`src/rtl/fir_ctrl_pkg.sv`:
```
// fir_ctrl_pkg: shared constants, state encoding and coefficient index to bank/address mapping
package fir_ctrl_pkg;
  localparam int NUM_COEFF = 12;
  localparam int POS_TAPS = 7;
  localparam int NEG_TAPS = 5;
  localparam int DATA_W = 16;
  localparam int ADDR_W = 4;
  typedef enum logic [1:0] {sIdle, sLoad, sWait, sRead} state_e;
  typedef struct packed {
    logic pos;
    logic [ADDR_W-1:0] addr;
  } map_t;
  // odd idx fill the positive bank from 1, even idx the negative bank; the last word closes the positive bank
  function automatic map_t idx_map(input logic [ADDR_W-1:0] idx);
    map_t m;
    m.pos = (idx == ADDR_W'(NUM_COEFF)) | idx[0];
    m.addr = (idx == ADDR_W'(NUM_COEFF)) ? ADDR_W'(POS_TAPS) : {1'b0, idx[3:1]} + {3'b0, idx[0]};
    return m;
  endfunction
endpackage

```
`src/rtl/fir_coeff_addr_map.sv`:
```
// fir_coeff_addr_map: combinational coefficient index to {bank, address}
module fir_coeff_addr_map
  import fir_ctrl_pkg::*;
(
  input  logic [ADDR_W-1:0] idx,
  output logic              pos_bank,
  output logic [ADDR_W-1:0] addr
);
  map_t m;
  always_comb begin
    m = idx_map(idx);
    pos_bank = m.pos;
    addr = m.addr;
  end
endmodule

```
`src/rtl/fir_coeff_seq_ctrl.sv`:
```
// fir_coeff_seq_ctrl: loads FIR coefficients into the pos/neg tap banks, then sweeps both banks per sample
module fir_coeff_seq_ctrl
  import fir_ctrl_pkg::*;
(
  input  logic              iClk_12M,
  input  logic              iRsn,
  input  logic              iEnSample_600k,
  input  logic              iLoadReq,
  input  logic              iCoeffValid,
  input  logic [DATA_W-1:0] iCoeffData,
  output logic              oCoeffReady,
  output logic              oCoeffiUpdateFlag,
  output logic              oCsnRam,
  output logic              oWrnRam,
  output logic [ADDR_W-1:0] oAddrRam_pos,
  output logic [ADDR_W-1:0] oAddrRam_neg,
  output logic [DATA_W-1:0] oWrDtRam,
  output logic [5:0]        oNumOfCoeff,
  output logic              oCoeffLoaded,
  output logic              oSampleMiss
);
  state_e state_q, state_d;
  logic [ADDR_W-1:0] idx_q, idx_d, step_q, step_d, apos_q, apos_d, aneg_q, aneg_d, map_addr;
  logic [DATA_W-1:0] wrdt_q, wrdt_d;
  logic [5:0] num_q, num_d;
  logic pend_q, pend_d, ready_q, ready_d, upd_q, upd_d, csn_q, csn_d, wrn_q, wrn_d;
  logic loaded_q, loaded_d, miss_q, miss_d, map_pos, go_load;
  fir_coeff_addr_map u_map (.idx(idx_q), .pos_bank(map_pos), .addr(map_addr));
  always_comb begin
    state_d = state_q;
    idx_d = idx_q;
    step_d = step_q;
    pend_d = pend_q;
    ready_d = ready_q;
    upd_d = upd_q;
    csn_d = 1'b1;
    wrn_d = 1'b1;
    apos_d = '0;
    aneg_d = '0;
    wrdt_d = wrdt_q;
    num_d = num_q;
    loaded_d = loaded_q;
    miss_d = 1'b0;
    go_load = 1'b0;
    case (state_q)
      sIdle: begin
        miss_d = iEnSample_600k;
        go_load = iLoadReq;
      end
      sLoad: begin
        miss_d = iEnSample_600k;
        if (iCoeffValid && ready_q) begin
          csn_d = 1'b0;
          wrn_d = 1'b0;
          apos_d = map_pos ? map_addr : '0;
          aneg_d = map_pos ? '0 : map_addr;
          wrdt_d = iCoeffData;
          num_d = {2'b0, idx_q};
          idx_d = idx_q + 1'b1;
          if (idx_q == ADDR_W'(NUM_COEFF)) begin
            state_d = sWait;
            ready_d = 1'b0;
            upd_d = 1'b0;
            loaded_d = 1'b1;
          end
        end
      end
      sWait: begin
        go_load = iLoadReq;
        miss_d = iLoadReq & iEnSample_600k;
        if (!iLoadReq && iEnSample_600k) begin
          state_d = sRead;
          step_d = 4'd1;
          pend_d = 1'b0;
        end
      end
      default: begin
        miss_d = iEnSample_600k;
        pend_d = pend_q | iLoadReq;
        if (step_q == ADDR_W'(POS_TAPS)) begin
          state_d = sWait;
          go_load = pend_q | iLoadReq;
        end else begin
          step_d = step_q + 1'b1;
        end
      end
    endcase
    if (go_load) begin
      state_d = sLoad;
      idx_d = 4'd1;
      ready_d = 1'b1;
      upd_d = 1'b1;
      loaded_d = 1'b0;
      num_d = '0;
      pend_d = 1'b0;
    end
    if (state_d == sRead) begin
      csn_d = 1'b0;
      apos_d = step_d;
      aneg_d = (step_d <= ADDR_W'(NEG_TAPS)) ? step_d : '0;
    end
  end
  always_ff @(posedge iClk_12M or negedge iRsn) begin
    if (!iRsn) begin
      state_q <= sIdle;
      idx_q <= '0;
      step_q <= '0;
      pend_q <= 1'b0;
      ready_q <= 1'b0;
      upd_q <= 1'b0;
      csn_q <= 1'b1;
      wrn_q <= 1'b1;
      apos_q <= '0;
      aneg_q <= '0;
      wrdt_q <= '0;
      num_q <= '0;
      loaded_q <= 1'b0;
      miss_q <= 1'b0;
    end else begin
      state_q <= state_d;
      idx_q <= idx_d;
      step_q <= step_d;
      pend_q <= pend_d;
      ready_q <= ready_d;
      upd_q <= upd_d;
      csn_q <= csn_d;
      wrn_q <= wrn_d;
      apos_q <= apos_d;
      aneg_q <= aneg_d;
      wrdt_q <= wrdt_d;
      num_q <= num_d;
      loaded_q <= loaded_d;
      miss_q <= miss_d;
    end
  end
  assign oCoeffReady = ready_q;
  assign oCoeffiUpdateFlag = upd_q;
  assign oCsnRam = csn_q;
  assign oWrnRam = wrn_q;
  assign oAddrRam_pos = apos_q;
  assign oAddrRam_neg = aneg_q;
  assign oWrDtRam = wrdt_q;
  assign oNumOfCoeff = num_q;
  assign oCoeffLoaded = loaded_q;
  assign oSampleMiss = miss_q;
endmodule

```
`config.mk`:
```
export PLATFORM = ihp-sg13g2
export DESIGN_NAME = fir_coeff_seq_ctrl
export DESIGN_NICKNAME = d
export VERILOG_FILES = /design/src/rtl/fir_ctrl_pkg.sv /design/src/rtl/fir_coeff_addr_map.sv /design/src/rtl/fir_coeff_seq_ctrl.sv
export SDC_FILE = /design/constraint.sdc
export NUM_CORES = 1
export LEC_CHECK = 0
export ABC_AREA = 1
export BUFFER_PORTS_ARGS = -buffer_cell sg13g2_buf_2
export CAP_MARGIN = 5
export CORE_MARGIN = 25
export CORE_UTILIZATION = 40
export DETAILED_ROUTE_END_ITERATION = 8
export HOLD_SLACK_MARGIN = 0.1
export PLACE_DENSITY = 0.63
export REMOVE_ABC_BUFFERS = 1
export SKIP_LAST_GASP = 1
export SLEW_MARGIN = 20
export SYNTH_ARGS = -nofsm -noshare
export SYNTH_HDL_FRONTEND = slang
export SYNTH_SLANG_ARGS = --single-unit
export TNS_END_PERCENT = 20
```
`constraint.sdc`:
```
create_clock -name iClk_12M -period 1.3 [get_ports iClk_12M]
set_clock_uncertainty 0.15 [all_clocks]
set_input_delay 0.26 -clock iClk_12M [delete_from_list [all_inputs] [get_ports iClk_12M]]
set_output_delay 0.26 -clock iClk_12M [all_outputs]
set_load 0.1 [all_outputs]
```
==> results of run 1 <==
==> through the flow <==
| stage | utilization (%) | worst slack [ns] | area [sq um] | power (mW) |
|---|---|---|---|---|
| after floorplan | - | -1.02 | 3320 | 4.99 |
| after global placement | 49.9 | 0.0586 | 3960 | 5.67 |
| after detailed placement | 49.9 | 0.0426 | 3960 | 5.68 |
| after CTS | 55.6 | 0.103 | 4410 | 6.28 |
| after global routing | 55.8 | -0.00233 | 4430 | 6.54 |
| final | 55.8 | 0.0985 | 4430 | 6.23 |
==> sequential cells by signal (all words and copies together) (netlist names) <==
signal,cells
oCsnRam,1
oWrDtRam,16
oWrnRam,1
oCoeffLoaded,1
state_q,2
pend_q,1
oAddrRam_neg,3
oSampleMiss,1
idx_q,4
step_q,4
oAddrRam_pos,4
oCoeffiUpdateFlag,1
oNumOfCoeff,4
==> cell type report <==
class / instances / share of cell area, %
timing repair buffer: 89 / 21.3
tie: 3 / 0.492
clock buffer: 9 / 2.95
multi-input combinational: 101 / 23.9
inverter: 24 / 3.08
sequential: 43 / 47.6
clock inverter: 5 / 0.615
==> power by group <==
group	internal [mW]	switching [mW]	total [mW]
logic	0.767	2.11	2.88
registers	2.58	0.218	2.80
clock network	0.266	0.291	0.556
total	3.61	2.62	6.23
==> worst max-delay path by stage <==
| stage | from | end | slack (ns) | cells after the start |
|---|---|---|---|---|
| after floorplan | oCoeffiUpdateFlag | oCoeffiUpdateFlag | -1.02 | 6 |
| after global placement | iCoeffValid | oAddrRam_neg[1] | 0.06 | 7 |
| after detailed placement | iCoeffValid | oAddrRam_neg[1] | 0.04 | 7 |
| after CTS | state_q[1] | oCoeffLoaded | 0.10 | 6 |
| after global routing | step_q[0] | oAddrRam_pos[0] | -0.002 | 8 |
| final | step_q[0] | oCoeffiUpdateFlag | 0.1 | 7 |
==> repair_timing <==
item	in CTS	in global routing
gates resized for setup	0	1
hold endpoints to repair	17	1
setup buffers	0	0
endpoints found under the setup margin	0	2
hold buffers	18	1
==> cells in the mapped netlist <==
cell type   n  share of area, %
a21o_1      2              0.76
a21oi_1     4               1.1
a221oi_1    1              0.43
buf_1       4              0.86
buf_2       3              0.81
dfrbpq_1   43                63
inv_1      21               3.4
inv_2       3              0.65
mux2_1     16               8.6
nand2_1    21               4.5
nand2_2     4               1.3
nand2b_1    2              0.54
nand3_1    17               4.6
nand3b_1    4               1.5
nand4_1     1              0.32
nor2_1      9               1.9
nor2b_1     2              0.54
nor3_1      1              0.27
nor3_2      1              0.49
nor4_1      1              0.32
o21ai_1    14               3.8
tielo       1              0.22
xnor2_1     1              0.43
==> layer usage <==
metal   track usage (%)  vias to the layer above  wire length, um
Metal1                -                      806                -
Metal5                0                        -                0
Metal3             7.06                        6             2610
Metal4                0                        0               39
Metal2             13.3                      661             4100
==> worst max-delay path: cells and delay by family, from the launching register on <==
kind            cells  cell delay (ns)
compound gates      2             0.16
buf+inv             1             0.07
flops               1             0.23
simple gates        4             0.48
==> logic make-up after synthesis <==
| kind of cell | synth area share, % |
|---|---|
| simple gates | 16.3 |
| flops | 62.6 |
| buf+inv | 5.72 |
| compound gates | 6.04 |
| mux | 8.63 |
| xor+xnor | 0.431 |
| other cells | 0.216 |
==> flow_summary.yaml, run 1 <==
critical_path:
  path_max_fanout: 8
  crit_required_ns: 1.26
  crit_arrival_ns: 1.16
  reg2reg_slack_ns: 0.1
  cp-start-kind: "flop"
  slowest_stage: "dfrbpq_1"
  crit_top_cell: "nand2_2"
  r2r_start: "step_q[0]"
  crit_path_cell_trace: "nand2_2, nor2b_1, nand3_1, o21ai_1, nand2_2, inv_2, a21o_1"
  cp-end-kind: "flop"
  crit_type: "reg -> reg"
  r2r-end: "oCoeffiUpdateFlag"
  rr_worst_depth: 7
  max_stage_delay_ns: 0.23
min_path:
  worstHoldPathType: "reg -> reg"
  hold_start: "oNumOfCoeff[1]"
  holdPathStages: 2
  min_to: "oNumOfCoeff[1]"
sta:
  relSlewSlack_pct: 91.0
  hold_violations: 0
  hold_ws_ns: 0.151
  fmax_ghz: 0.832
  fin_tns_setup_ns: 0
  setup_viol: 0
  finalCritPeriodShare_pct: 92.4
  rsz0062_at_grt: "yes"
  finalCriticalPeriod_ns: 1.20
  slew_violations: 0
  max_slew.worst_pin.slew_ns: 0.226
  drv_fanout: 0
power_and_ir_drop:
  ir_drop_uv: 12200
  p_leak_nw: 248
  powerDensity_mw_per_mm2: 1410
placed_design:
  dpl.hpwl_um: 5240
  placed_cells: 241
  gp_congestion: 0.489
  portBuffers: 53
synthesis:
  synth.avg_cell_area_sq_um: 19.1
  synth_cell_types: 23
  yosys_warnings: 1
  synthCells: 176
  ys_seq_elements: 43
  syn_area_sq_mm: 0.00336
  synth-seq-area-share_pct: 62.6
global_routing:
  grt_antenna_before_repair: 0
  grtUsageTotal_pct: 4.91
  grt_pass1_vias: 1632
  grt_overflow: 0
  grt_pass1_wl_um: 10600
  grt_start_max_net_pins: 9
finish:
  seqCellArea_sq_mm: 0.00211
  mostFrequentLayoutCells: "buf_2, dfrbpq_1, inv_1, nand2_1, dlygate4sd3_1"
  n_antenna_cell: 0
  nets: 292
  final_common_cell: "buf_2"
  fillCellCount: 423
  multiInputGateArea_sq_mm: 0.00106
  area_growth_pct: 31.6
  instances_no_fill: 274
  drive_above_1_share_pct: 27.7
status:
  status: "finished clean"
job:
  cap_violations: 0
detailed_routing:
  dr.pass1.iters: 4
  via_per_inst: 5.38
  routed_wl_um: 6740
  wire_per_inst_um: 24.6
  drtAntennaViolNets: 0
  post-route-drc-count: 0
  num_vias: 1473
  drt_iter0_drc: 75
cts:
  h-tree-depth: 3
  cts_inserted_buffers: 9
  clkSlewWorstSetupHoldPaths_ns: 0.04
  cts.sinks: 43
  clock_latency_ns: 0.23
  cts_tree: "built"
  cts-root-buf: "buf_4"
  cts_buffer_depth: 2
die:
  initial_utilization_pct: 42.4
  fp-row-count: 23
  die_w_um: 142
  chipHeight_um: 142
  taps: 0
  coreArea_sq_mm: 0.00793
  design.portCount: 57
  fp.dieArea_sq_mm: 0.0201
(Power assumes the default switching activity.)
==> inputs of run 2 (changes only) <==
--- a/config.mk
+++ b/config.mk
@@ -14,3 +14,3 @@
 export HOLD_SLACK_MARGIN = 0.1
-export PLACE_DENSITY = 0.63
+export PLACE_DENSITY = 0.62
 export REMOVE_ABC_BUFFERS = 1
@@ -20,2 +20,3 @@
 export SYNTH_HDL_FRONTEND = slang
+export SYNTH_HIERARCHICAL = 1
 export SYNTH_SLANG_ARGS = --single-unit
--- a/constraint.sdc
+++ b/constraint.sdc
@@ -4,2 +4,2 @@
 set_output_delay 0.26 -clock iClk_12M [all_outputs]
-set_load 0.1 [all_outputs]
+set_load 0.02 [all_outputs]
==> flow_summary.yaml, run 2 <==
status:
  status: "finished clean"
critical_path:
  cp-end-kind: "flop"
  crit_type: "in -> reg"
  cp-start-kind: "input port"
  path_max_fanout: 3
  crit_required_ns: 1.26
  crit_arrival_ns: 1.18
cts:
  cts_tree: "built"
  clock_latency_ns: 0.23
  cts_buffer_depth: 2
  cts.sinks: 44
  clkSlewWorstSetupHoldPaths_ns: 0.04
  cts-root-buf: "buf_4"
  cts_inserted_buffers: 9
  h-tree-depth: 3
synthesis:
  synth_cell_types: 24
  synth_area_leader_cell: "dfrbpq_1"
  synthCells: 189
  yosys_warnings: 4
  ys_seq_elements: 44
  synth_top_cells_by_count: "dfrbpq_1, inv_1, nand2_1"
  synth.avg_cell_area_sq_um: 18.5
  synth_top_area_share_pct: 61.6
  synth_flop_cell: "dfrbpq_1"
  syn_area_sq_mm: 0.00350
  synth-seq-area-share_pct: 61.6
  synthTopCellsByArea: "dfrbpq_1, mux2_1, nand3_1"
  yosys.cell_count.top_type: "dfrbpq_1"
sta:
  drv_fanout: 0
  max_slew.worst_pin.slew_ns: 0.228
  rsz0062_at_grt: "yes"
  finalCritPeriodShare_pct: 94.2
  setup_viol: 0
  fin_tns_setup_ns: 0
  slew_violations: 0
  hold_violations: 0
  fmax_ghz: 0.817
  finalCriticalPeriod_ns: 1.22
  relSlewSlack_pct: 90.9
  layout_setup_ws_ns: 0.0760
detailed_routing:
  wire_per_inst_um: 23.9
  post-route-drc-count: 0
  wl_metal3_um: 2880
  dr.pass1.iters: 6
  wl_metal4_um: 35
  routed_wl_um: 6960
  wirelength_metal2_um: 4010
  num_vias: 1520
  drtAntennaViolNets: 0
  drt_iter0_drc: 73
  via_per_inst: 5.22
global_routing:
  grt_antenna_before_repair: 0
  grtUsageTotal_pct: 4.84
  grt_overflow: 0
  grt_pass1_vias: 1657
  grt_start_max_net_pins: 9
  grt_pass1_wl_um: 10700
finish:
  fillCellCount: 464
  largest_register_ffs: 16
  n_antenna_cell: 0
  drive_above_1_share_pct: 29.9
  mostFrequentLayoutCells: "buf_2, dfrbpq_1, inv_1, nand2_1, nand3_1"
  nets: 310
  utilization_pct: 55.3
  area_growth_pct: 32.9
  final_common_cell: "buf_2"
power_and_ir_drop:
  p_leak_nw: 263
  powerDensity_mw_per_mm2: 1100
  total_power_mw: 5.12
  ir_drop_uv: 11000
placed_design:
  gp_congestion: 0.478
  post-place-ws_ns: 0.0777
  dpl.hpwl_um: 5400
  portBuffers: 54
die:
  design.portCount: 57
  taps: 0
  die_w_um: 144
  chipHeight_um: 144
  coreArea_sq_mm: 0.00840
  fp-row-count: 24
  initial_utilization_pct: 41.6
  fp.dieArea_sq_mm: 0.0206
min_path:
  worstHoldPathType: "in -> async"
job:
  cap_violations: 0
[run 2: cell count changes in the layout (fill, tap and decap cells not counted), sizes merged, moves of 2 or more]
cell / previous run / this run
buf: 79 / 85
inv: 29 / 32
nand2: 25 / 28
nand3: 17 / 20
a21oi: 4 / 6
nand3b: 4 / 2
[run 2: where the power goes]
group          internal [mW]  total (mW)  switching, mW
clock                  0.263       0.554          0.290
sequential              2.62        2.86          0.236
combinational          0.798        1.71          0.908
total                   3.68        5.12           1.43
[run 2: final timing paths]
kind / end / cells past startpoint / slack (ns) / start
worst max-delay path: oAddrRam_neg[0] / 9 / 0.08 / iEnSample_600k
worst min-delay path: oCoeffLoaded / 1 / 0.12 / iRsn
worst max register to register: idx_q[3] / 7 / 0.11 / step_q[2]
worst min register to register: oNumOfCoeff[0] / 2 / 0.14 / oNumOfCoeff[0]
max in group asynchronous: oWrDtRam[3] / 2 / 0.58 / iRsn
min in group iClk_12M: pend_q / 3 / 0.14 / iLoadReq
[run 2: cell type report]
type / instances / area, sq um / area share, %
clock buffers: 9 / 131 / 2.81
clock inverters: 4 / 21.8 / 0.468
inverters: 28 / 161 / 3.47
multi-input cells: 110 / 1150 / 24.8
flip-flops and latches: 44 / 2160 / 46.4
tie cells: 2 / 14.5 / 0.312
repair buffers: 94 / 1010 / 21.7
[run 2: metrics by stage]
stage,hold slack [ns],cells,instance area [sq um]
after floorplan,0.132,184,3460
after global placement,0.131,258,4160
after detailed placement,0.132,258,4160
after CTS,0.119,289,4610
after global routing,0.112,291,4650
final,0.124,291,4650
[run 2: repair_timing]
| action | 4_1_cts | 5_1_grt |
|---|---|---|
| hold buffers | 18 | 0 |
| endpoints found under the setup margin | 0 | 15 |
| setup buffers | 0 | 3 |
| endpoints found under the hold margin | 17 | 0 |
| resized for setup | 0 | 10 |
[run 2: cells by family (layout without fill, tap and decap cells)]
family          Yosys count  count (layout)  synth area share (%)
simple gates             70              70                  17.3
flops                    44              44                  61.6
buf+inv                  34             135                  5.96
compound gates           23              23                  6.22
mux                      16              16                  8.30
other cells               1               2                 0.207
xor+xnor                  1               1                 0.415
[run 2: metal layers]
| metal | vias to the layer above | track usage, % | part of all wire [%] |
|---|---|---|---|
| Metal4 | 2 | 0 | 0.50 |
| Metal5 | - | 0 | 0.45 |
| Metal1 | 855 | - | - |
| Metal3 | 13 | 7.30 | 41 |
| Metal2 | 650 | 12.7 | 58 |
[run 2: critical path, cell delays in order]
cell           delay (ns)
dlygate4sd3_1        0.38
nand3_1              0.13
nand2_2              0.06
inv_2                0.04
nand2_2              0.04
nand2_2              0.07
nand2_1              0.07
nand3_1              0.09
nand2_1              0.04
